===== src/rtl/vdc_pkg.sv =====
`default_nettype none
// ============================================================================
// Module      : vdc_pkg
// Description : Shared VDC types and constants. Holds the VRAM arbiter state
//               encoding and the fixed requester slot assignments.
// Revision    : 1.0 - initial release
// ============================================================================
package vdc_pkg;

    // VRAM arbiter state: IDLE = nothing in flight, BUSY = access in flight
    typedef enum logic [0:0] {
        IDLE = 1'b0,
        BUSY = 1'b1
    } vram_arb_state_t;

    // Requester slot assignments on the arbiter request vector
    localparam int REQ_DISP = 0;   // display fetch (BG/sprite), fixed priority
    localparam int REQ_CPU  = 1;   // CPU data port
    localparam int REQ_DMA  = 2;   // VRAM-VRAM and SATB DMA

endpackage : vdc_pkg
`default_nettype wire


===== src/rtl/rr_pick.sv =====
`default_nettype none
// ============================================================================
// Module      : rr_pick
// Description : Combinational round-robin picker over requesters 1..NREQ-1.
//               Returns the first asserted request at or after rr_ptr,
//               wrapping from NREQ-1 back to 1 (slot 0 is never considered).
// Ports       : req    [NREQ-1:1] request vector (slot 0 excluded)
//               rr_ptr [IDX_W-1:0] search start, valid range 1..NREQ-1
//               found              at least one request asserted
//               idx    [IDX_W-1:0] winning requester index
// Revision    : 1.0 - initial release
// ============================================================================
module rr_pick #(
    parameter int NREQ  = 3,
    parameter int IDX_W = $clog2(NREQ)
) (
    input  logic [NREQ-1:1]  req,
    input  logic [IDX_W-1:0] rr_ptr,
    output logic             found,
    output logic [IDX_W-1:0] idx
);

    always_comb begin : p_pick
        int               ptr;
        int               cand;
        logic [IDX_W-1:0] cand_idx;

        found    = 1'b0;
        idx      = '0;
        cand     = 1;
        cand_idx = '0;
        // An out-of-range pointer is treated as 1 so the search stays in 1..NREQ-1.
        ptr = ((rr_ptr == '0) || (int'(rr_ptr) >= NREQ)) ? 1 : int'(rr_ptr);
        for (int k = 0; k < NREQ - 1; k++) begin
            cand     = 1 + ((ptr - 1 + k) % (NREQ - 1));
            cand_idx = IDX_W'(cand);
            if (!found && req[cand_idx]) begin
                found = 1'b1;
                idx   = cand_idx;
            end
        end
    end

endmodule : rr_pick
`default_nettype wire


===== src/rtl/vram_arbiter.sv =====
`default_nettype none
// ============================================================================
// Module      : vram_arbiter
// Description : Shares the single-port VDC VRAM among NREQ requesters.
//               Requester 0 (display fetch) has absolute priority; the rest
//               are served round-robin. Each access holds VRAM for LAT cycles
//               and read data returns with a per-requester rvalid pulse.
// Ports       : clk, rst                 clock, synchronous active-high reset
//               req/we/addr/wdata        per-requester access request
//               gnt                      one-hot grant pulse (combinational)
//               rvalid/rdata             one-hot read completion + shared data
//               vram_en/we/addr/wdata    VRAM port, driven for whole access
//               vram_rdata               VRAM read data, valid on last cycle
// Revision    : 1.0 - initial release
// ============================================================================
module vram_arbiter
    import vdc_pkg::*;
#(
    parameter int NREQ   = 3,
    parameter int ADDR_W = 16,
    parameter int DATA_W = 16,
    parameter int LAT    = 2
) (
    input  logic                         clk,
    input  logic                         rst,
    input  logic [NREQ-1:0]              req,
    input  logic [NREQ-1:0]              we,
    input  logic [NREQ-1:0][ADDR_W-1:0]  addr,
    input  logic [NREQ-1:0][DATA_W-1:0]  wdata,
    output logic [NREQ-1:0]              gnt,
    output logic [NREQ-1:0]              rvalid,
    output logic [DATA_W-1:0]            rdata,
    output logic                         vram_en,
    output logic                         vram_we,
    output logic [ADDR_W-1:0]            vram_addr,
    output logic [DATA_W-1:0]            vram_wdata,
    input  logic [DATA_W-1:0]            vram_rdata
);

    localparam int IDX_W = $clog2(NREQ);
    localparam int CNT_W = (LAT > 1) ? $clog2(LAT) : 1;

    vram_arb_state_t     r_state;
    vram_arb_state_t     w_next_state;
    logic [CNT_W-1:0]    r_cnt;
    logic [IDX_W-1:0]    r_rr_ptr;
    logic [IDX_W-1:0]    r_owner;
    logic                r_we;
    logic [ADDR_W-1:0]   r_addr;
    logic [DATA_W-1:0]   r_wdata;
    logic [DATA_W-1:0]   r_rdata;
    logic [NREQ-1:0]     r_rvalid;

    logic                w_free;
    logic                w_last;
    logic                w_pick_found;
    logic [IDX_W-1:0]    w_pick_idx;
    logic                w_any;
    logic                w_grant;
    logic [IDX_W-1:0]    w_winner;

    rr_pick #(
        .NREQ  (NREQ),
        .IDX_W (IDX_W)
    ) u_rr_pick (
        .req    (req[NREQ-1:1]),
        .rr_ptr (r_rr_ptr),
        .found  (w_pick_found),
        .idx    (w_pick_idx)
    );

    // Last cycle of the in-flight access; also the cycle a new grant may land.
    assign w_last   = (r_state == BUSY) && (r_cnt == '0);
    assign w_free   = (r_state == IDLE) || w_last;
    assign w_any    = req[REQ_DISP] | w_pick_found;
    // Reset suppresses grants so nothing is accepted while the arbiter clears.
    assign w_grant  = w_free && w_any && !rst;
    assign w_winner = req[REQ_DISP] ? IDX_W'(REQ_DISP) : w_pick_idx;

    // State register and datapath
    always_ff @(posedge clk) begin
        if (rst) begin
            r_state  <= IDLE;
            r_cnt    <= '0;
            r_rr_ptr <= IDX_W'(1);
            r_owner  <= '0;
            r_we     <= 1'b0;
            r_addr   <= '0;
            r_wdata  <= '0;
            r_rdata  <= '0;
            r_rvalid <= '0;
        end else begin
            r_state  <= w_next_state;
            r_rvalid <= '0;

            // Read completes on the last access cycle; data is presented next cycle.
            if (w_last && !r_we) begin
                r_rdata           <= vram_rdata;
                r_rvalid[r_owner] <= 1'b1;
            end

            if (w_grant) begin
                r_owner <= w_winner;
                r_we    <= we[w_winner];
                r_addr  <= addr[w_winner];
                r_wdata <= wdata[w_winner];
                r_cnt   <= CNT_W'(LAT - 1);
                // Display grants do not disturb the round-robin order of the rest.
                if (w_winner != '0) begin
                    r_rr_ptr <= (w_winner == IDX_W'(NREQ - 1)) ? IDX_W'(1)
                                                               : w_winner + 1'b1;
                end
            end else if ((r_state == BUSY) && (r_cnt != '0)) begin
                r_cnt <= r_cnt - 1'b1;
            end else begin
                r_cnt <= '0;
            end
        end
    end

    // Next-state and grant decode
    always_comb begin
        w_next_state = r_state;
        gnt          = '0;
        if (w_free) begin
            w_next_state = w_any ? BUSY : IDLE;
        end
        if (w_grant) begin
            gnt[w_winner] = 1'b1;
        end
    end

    assign vram_en    = (r_state == BUSY);
    assign vram_we    = (r_state == BUSY) ? r_we    : 1'b0;
    assign vram_addr  = (r_state == BUSY) ? r_addr  : '0;
    assign vram_wdata = (r_state == BUSY) ? r_wdata : '0;
    assign rvalid     = r_rvalid;
    assign rdata      = r_rdata;

endmodule : vram_arbiter
`default_nettype wire


===== config.mk =====
export PLATFORM = asap7
export DESIGN_NAME = vram_arbiter
export DESIGN_NICKNAME = d
export VERILOG_FILES = /design/src/rtl/vdc_pkg.sv /design/src/rtl/rr_pick.sv /design/src/rtl/vram_arbiter.sv
export SDC_FILE = /design/constraint.sdc
export NUM_CORES = 1
export LEC_CHECK = 0
export ABC_AREA = 1
export BUFFER_PORTS_ARGS = -buffer_cell BUFx4_ASAP7_75t_R
export CORE_UTILIZATION = 55
export CORNER = TC
export CTS_BUF_LIST = BUFx4_ASAP7_75t_R
export CTS_CLUSTER_SIZE = 40
export DETAILED_ROUTE_END_ITERATION = 7
export PLACE_DENSITY_LB_ADDON = 0.1
export RECOVER_POWER = 25
export SLEW_MARGIN = 30
export SYNTH_ARGS = -nofsm -noshare
export SYNTH_HDL_FRONTEND = slang
export SYNTH_SLANG_ARGS = --single-unit

===== constraint.sdc =====
# times in ps, capacitances in fF
create_clock -name clk -period 490 [get_ports clk]
set_input_delay 98 -clock clk [delete_from_list [all_inputs] [get_ports clk]]
set_output_delay 98 -clock clk [all_outputs]
set_load 2 [all_outputs]

# After elaboration in Yosys (flattened, before gate mapping)
# Index checks and enable logic that the tools add are counted.
[totals]
reg_bits = 58
latch_bits = 0
ramBits = 0
romBits = 0
in_bits = 120
output_inout_bits = 56
word_cells = 74
n_memories = 0
[op_classes]
addsub = 6
multipliers = 0
n_div = 0
n_lt_le_gt_ge = 7
eq_ne = 1
shifts = 0
mux = 28
n_bitwise = 6
reduce_logical = 17
[op_table]
columns = ["op", "n"]
rows = [
  ["$bmux 16 s2", 2],
  ["$mux 16", 4],
  ["$add 32x2->32 const B", 1],
  ["$sub 32x2->32 const B", 1],
  ["$lt 2x3->1 const B", 4],
  ["$mux 1", 11],
  ["$mux 2", 5],
  ["$logic_and 1x1->1", 8],
  ["$bmux 1 s2", 3],
  ["$add 2x2->2 const A", 2],
  ["$demux 1 s2", 2],
  ["$ge 2x1->1 const B", 2],
  ["$logic_not 1->1", 3],
  ["$mux 3", 1],
  ["$not 1->1", 3],
  ["$add 2x1->2 const B", 1],
  ["$and 1x1->1", 2],
  ["$eq 2x2->1 const B", 1],
  ["$ge 2x2->1 const B", 1],
  ["$logic_not 2->1", 1],
  ["$logic_or 1x1->1", 2],
  ["$reduce_and 2->1", 1],
  ["$reduce_bool 2->1", 1],
  ["$reduce_or 2->1", 1],
  ["other kinds (2)", 2],
]

# Logic depth before layout (Yosys ltp)
# Gate-level depths: netlist of the first run.
[depth]
depth_word = 18
ltp_mapped = 9
ltp_nobuf = 7

# Cells and area by module
# From an unflattened synthesis of the first run, not the netlist that was laid out.
[hier_totals]
hier_cells = 545
area_unflattened_um2 = 61.323
[by_module_without_submodules]
columns = ["mod", "instances", "cells_per_inst", "area_each_um2", "seq_area_each_um2"]
rows = [
  ["vram_arbiter", 1, 536, 60.507, 16.913],
  ["rr_pick", 1, 9, 0.816, 0.000],
]

# Worst setup path before layout of the first run
# Ideal clock, no wire load.
[synth_path]
path_kind = "input -> output"
from = "input rst"
to = "output gnt[2]"
arrival_ps = 220.1
required_ps = 392.0
slack_ps = 171.9
path_stages = 6
path_buffers = 1
path_cell_list = "BUFx2 > NOR2x1 > INVx2 > NOR2x2 > NAND2x1 > INVx1"
[synth_between]
elab_chain_cells = 3
[synth_rtl]
columns = ["element", "line", "source"]
rows = [
  ["start: declaration", "vram_arbiter.sv:25", "input logic rst,"],
  ["$logic_not 1->1", "vram_arbiter.sv:77", "assign w_grant = w_free && w_any && !rst;"],
  ["$logic_and 1x1->1", "vram_arbiter.sv:77", ""],
  ["$mux 3", "vram_arbiter.sv:128", "if (w_grant) begin"],
  ["end: declaration", "vram_arbiter.sv:30", "output logic [NREQ-1:0] gnt,"],
]
# No other way between the ends.

# Final worst setup path of the first run
# Ends and elaborated chain as after synthesis.

==> out/qor.yml, run 1 <==
synth_xor_area_frac: 0
path_class: "input pin to output pin"
cts-hold-fix-buffers: 0
die_w_um: 11.9
die_height_um: 11.9
route.m4.wl_um: 181
wl_per_cell_um: 1.87
dr.pass1.iters: 2
wl_um: 1260
outcome: "finished, final reports clean"
rsz0062_at_grt: "no"
ioPinCount: 176
drive_gt1_frac: 0.485
portBuffers: 175
drtAntennaViolNets: 0
hold_viol_final: 0
postCtsSetupRepairBufs: 0
peakVddDrop_v: 0.00184
slew_headroom: 0.253
worstSetupStartpointType: "input pin"
vias: 4422
cts_sinks: 58
synth-seq-cells: 58
maxSlewViolCount: 0
wl_m3_um: 567
p_leak_uw: 0.0678
hp-class: "flop to flop"
cts_buffers: 9
crit_required_ps: 392
synth_cells: 436
cp_max_fo: 35
cts_tree: "done"
crit_top_cell: "INVx1"
critPathCaptureType: "output pin"
ys_types: 23
fin_crit_ps: 423
clk_latency_ps: 62
final_nets: 717
cts_buffer_depth: 2
synth_compound_area_frac: 0.313
ctsHtreeMaxLevel: 3
tns_ps: 0
synth_warnings: 1
placementRows: 36
core-area_um2: 96.1
yosysSeqAreaShare: 0.313
drv_cap: 0
start_util: 0.563
synth_fa_ha_area_frac: 0
finalSetupViolCount: 0
synth_area_per_cell_um2: 0.124
cts.clk_slew.worst_paths_ps: 22
post-place-ws_ps: 80.8
wl_m2_um: 406
finalClockSkew_ps: 3.97
route.detailed.drc: 0
place_congestion: 0.542
dpl.hpwl_um: 953
syn_area_um2: 54.1
gr-total-overflow: 0
grt_util_all_layers: 0.111
syn_nets: 556
synth_comb_area_leader: "compound AO/OA/AOI/OAI gates"
area_growth_pct: 35.2
crit_path_cell_trace: "BUFx2 > NOR2x1 > INVx1 > NOR2x2 > NAND2x1 > INVx1 > BUFx4"
fin_ws_ps: 66.6
power_density_nw_per_um2: 5430
grt_max_degree: 45
antenna_cells: 0
arrival_ps: 325
synth_simple_gate_area_frac: 0.286
viasPerCell: 6.56
cts-root-buf: "BUFx4"
tightest_slew_ps: 239
drt_iter0_drc: 66
cts-resized-gates: 0
fmax_mhz: 2360
fillCellCount: 542
fin_crit_sh: 0.864
grt_pass1_wl_um: 2010
crit_buf_inv: 4
dieArea_um2: 142
grt_pass1_vias: 4537
path_delay_family: "buffers and inverters"
max_stage_delay_ps: 66
crit_slowest_cell: "BUFx2"
==> logic make-up after synthesis <==
kind of cell,count (synthesis)
AOI/OAI and AO/OA,152
and+or+nand+nor,160
DFF,58
buffers and inverters,66
==> through the flow <==
stage	area, µm²	utilization	hold WS, ps	std cells	total power (µW)
2_1_floorplan	54.1	-	58.2	436	256
3_3_place_gp	71.7	0.747	58.9	658	304
3_5_place_dp	71.7	0.747	60.1	658	306
4_1_cts	73.2	0.762	58.3	674	398
6_report	73.1	0.761	57.1	674	397
5_1_grt	73.1	0.761	58.6	674	409
==> worst paths after layout <==
kind,start,to,slack (ps),cells after the start
setup reg to reg,vram_en$_SDFFE_PP0P_,r_owner[0]$_SDFFE_PP0P_,148,7
hold / removal,r_owner[0]$_SDFFE_PP0P_,rvalid[0]$_SDFF_PP0_,57,1
setup / recovery,rst,gnt[2],67,7
hold reg to reg,r_owner[0]$_SDFFE_PP0P_,rvalid[0]$_SDFF_PP0_,57,1
==> cell type report <==
type	instances	area (µm²)	area share
Multi-Input combinational cell	312	32.4	0.444
Timing Repair Buffer	183	18.6	0.255
Sequential cell	58	16.9	0.232
Tap cell	72	2.10	0.0287
Inverter	33	1.56	0.0213
Clock buffer	10	1.02	0.0140
Clock inverter	6	0.423	0.00578
==> layer usage <==
layer / track usage / up-vias / share of wire
M5: 0.0575 / 0 / 0.085
M1: - / 1758 / -
M7: 0 / - / 0
M6: 0 / 0 / 0
M2: 0.221 / 2250 / 0.32
M3: 0.212 / 307 / 0.45
M4: 0.0567 / 107 / 0.14
==> synthesized netlist by cell type <==
cell type,count,share of area
AND2x2,13,0.021
AND2x4,2,0.0054
AND3x1,16,0.026
AND3x2,1,0.0019
AO21x1,3,0.0049
AOI21x1,46,0.099
BUFx12f,2,0.0097
BUFx2,22,0.030
BUFx3,4,0.0065
BUFx4f,2,0.0043
BUFx5,1,0.0022
BUFx6f,2,0.0054
DFFHQNx1,58,0.31
INVx1,25,0.020
INVx2,5,0.0054
INVx3,3,0.0040
NAND2x1,25,0.040
NAND3x1,1,0.0030
NOR2x1,59,0.095
NOR2x2,22,0.059
OA21x2,48,0.091
OAI21x1,55,0.12
OR3x1,21,0.034
==> flip-flops by register name, indices dropped and copies added, names as in the netlist <==
signal / count
r_owner: 2
r_rr_ptr: 2
r_cnt: 1
rdata: 16
vram_en: 1
r_wdata: 16
r_addr: 16
rvalid: 3
r_we: 1
==> layout by cell type (no fill, tap or decap), types with 13 or more instances in the layout <==
master	synthesis	routed
BUFx4	0	184
NOR2x1	59	59
DFFHQNx1	58	57
OAI21x1	55	55
OA21x2	48	48
AOI21x1	46	46
INVx1	25	27
NAND2x1	25	25
NOR2x2	22	22
OR3x1	21	21
AND3x1	16	16
AND2x2	13	13
==> power by group <==
| part | internal, µW | switching (µW) |
|---|---|---|
| Sequential | 160 | 8.92 |
| Combinational | 70.6 | 61.0 |
| Clock | 40.7 | 56.1 |
No activity file was read; power rests on OpenSTA's default activity.
==> inputs of run 2 (changes only) <==
- RECOVER_POWER: 25 -> default
==> out/qor.yml, run 2 (synthesized netlist as in run 1, its figures left out) <==
outcome: "finished, final reports clean"
grt_pass1_wl_um: 2010  # unchanged
fin_crit_ps: 418  # -5.48 ps
tns_ps: 0  # unchanged
area_growth_pct: 35.4
core-area_um2: 96.1  # unchanged
finalClockSkew_ps: 4.10  # +0.125 ps
hold_depth: 1  # unchanged
critPathCaptureType: "output pin"
ctsHtreeMaxLevel: 3  # unchanged
p_total_uw: 396  # -0.23%
p_switching_uw: 126  # -0.22%
route.m4.wl_um: 178  # -1.7%
drtAntennaViolNets: 0  # unchanged
wl_m2_um: 405  # -0.25%
regArea_um2: 16.9  # unchanged
wl_m3_um: 566  # -0.18%
multiInputGateArea_um2: 32.4  # unchanged
crit_buf_inv: 2  # -2
internal_power_uw: 270  # -0.24%
fin_ws_ps: 72.0  # +5.48 ps
cp_max_fo: 18  # -49%
cts-resized-gates: 0  # unchanged
cts_sinks: 58  # unchanged
fin_crit_sh: 0.853  # -0.0112
cts.clk_slew.worst_paths_ps: 21  # about the same
vias: 4390  # -0.72%
grt_max_degree: 45  # unchanged
post-place-ws_ps: 80.8  # unchanged
die_height_um: 11.9  # unchanged
fillCellCount: 540  # -0.37%
postCtsSetupRepairBufs: 0  # unchanged
arrival_ps: 320  # -5 ps
final_nets: 717  # unchanged
peakVddDrop_v: 0.00184  # -0.14%
path_delay_family: "compound AO/OA/AOI/OAI gates"
path_class: "flop to output pin"
grt_util_all_layers: 0.111  # unchanged
route.detailed.drc: 0  # unchanged
grt_pass1_vias: 4537  # unchanged
rsz0062_at_grt: "no"
finalSetupViolCount: 0  # unchanged
rr_worst_depth: 8  # +1
switching_share: 0.317  # about the same
cts_buffers: 9  # unchanged
max_stage_delay_ps: 91  # +24 ps
combPwrFrac: 0.331  # about the same
cts_tree: "done"
p_leak_uw: 0.0679  # +0.25%
tightest_slew_ps: 207  # -32.0 ps
antenna_cells: 0  # unchanged
cp_num_cells: 5  # -2
start_util: 0.563  # unchanged
placementRows: 36  # unchanged
gr-total-overflow: 0  # unchanged
ioPinCount: 176  # unchanged
die_w_um: 11.9  # unchanged
clk_latency_ps: 62  # about the same
layout_commonest_cell: "BUFx4"
viasPerCell: 6.51  # -0.72%
worstSetupStartpointType: "flop"
drive_gt1_frac: 0.488  # +0.00332
portBuffers: 175  # unchanged
crit_slowest_cell: "OAI21x1"
crit_required_ps: 392  # about the same
wl_per_cell_um: 1.86  # -0.48%
mostFrequentLayoutCells: "BUFx4, NOR2x1, DFFHQNx1, OAI21x1, OA21x2"
dpl.hpwl_um: 953  # unchanged
wl_um: 1260  # -0.48%
dieArea_um2: 142  # unchanged
slew_headroom: 0.353  # +0.100
hold_viol_final: 0  # unchanged
hp-class: "flop to flop"
cts-hold-fix-buffers: 0  # unchanged
drv_cap: 0  # unchanged
fmax_mhz: 2390  # +1.3%
cts_buffer_depth: 2  # unchanged
crit_path_cell_trace: "INVx3 > NAND2x1 > OAI21x1 > NOR2x2 > BUFx4"
place_congestion: 0.542  # unchanged
clkPwrFrac: 0.243  # about the same
p_seq_frac: 0.426  # about the same
power_density_nw_per_um2: 5410  # -0.35%
drt_iter0_drc: 73  # +11%
cts-root-buf: "BUFx4"
holdWs_ps: 57.4  # +0.269 ps
dr.pass1.iters: 3  # +1
maxSlewViolCount: 0  # unchanged
[run 2: changes by cell type in the layout (fill, tap and decap cells not counted)]
| cell | change |
|---|---|
| BUFx2 | -2 |
| BUFx3 | +1 |
| BUFx4 | +1 |
| INVx1 | -2 |
| INVx2 | +1 |
| INVx3 | +1 |
[run 2: layout make-up]
| class | count | area share |
|---|---|---|
| Clock buffer | 10 | 0.0139 |
| Tap cell | 72 | 0.0287 |
| Timing Repair Buffer | 183 | 0.255 |
| Sequential cell | 58 | 0.231 |
| Clock inverter | 6 | 0.00578 |
| Multi-Input combinational cell | 312 | 0.443 |
| Inverter | 33 | 0.0219 |
[run 2: power by group through the flow]
stage,combinational (µW),clock [µW],sequential [µW]
CTS,132,97.3,169
finish,131,96.4,169
global placement,130,0,174
global route,137,102,169
detailed placement,132,0,174
floorplan,82.7,0,173
[run 2: path summary, 6_finish.rpt]
path | end | slack (ps) | startpoint
worst max-delay path | gnt[1] | 72 | r_rr_ptr[1]$_SDFFE_PP0P_
worst min-delay path | rvalid[0]$_SDFF_PP0_ | 57 | r_owner[0]$_SDFFE_PP0P_
worst max register to register | r_wdata[15]$_SDFFE_PP0P_ | 151 | r_rr_ptr[1]$_SDFFE_PP0P_
worst min register to register | rvalid[0]$_SDFF_PP0_ | 57 | r_owner[0]$_SDFFE_PP0P_
[run 2: layer usage]
layer,up-vias,share of wire,track usage
M1,1758,-,-
M2,2228,0.32,0.221
M3,298,0.45,0.212
M4,106,0.14,0.0567
M5,0,0.085,0.0575
M6,0,0,0
M7,-,0,0
[run 2: through the flow]
stage / cell area, µm² / std cells / utilization
floorplan: 54.1 / 436 / -
global placement: 71.7 / 658 / 0.747
detailed placement: 71.7 / 658 / 0.747
CTS: 73.2 / 674 / 0.762
global route: 73.2 / 674 / 0.762
finish: 73.2 / 674 / 0.762
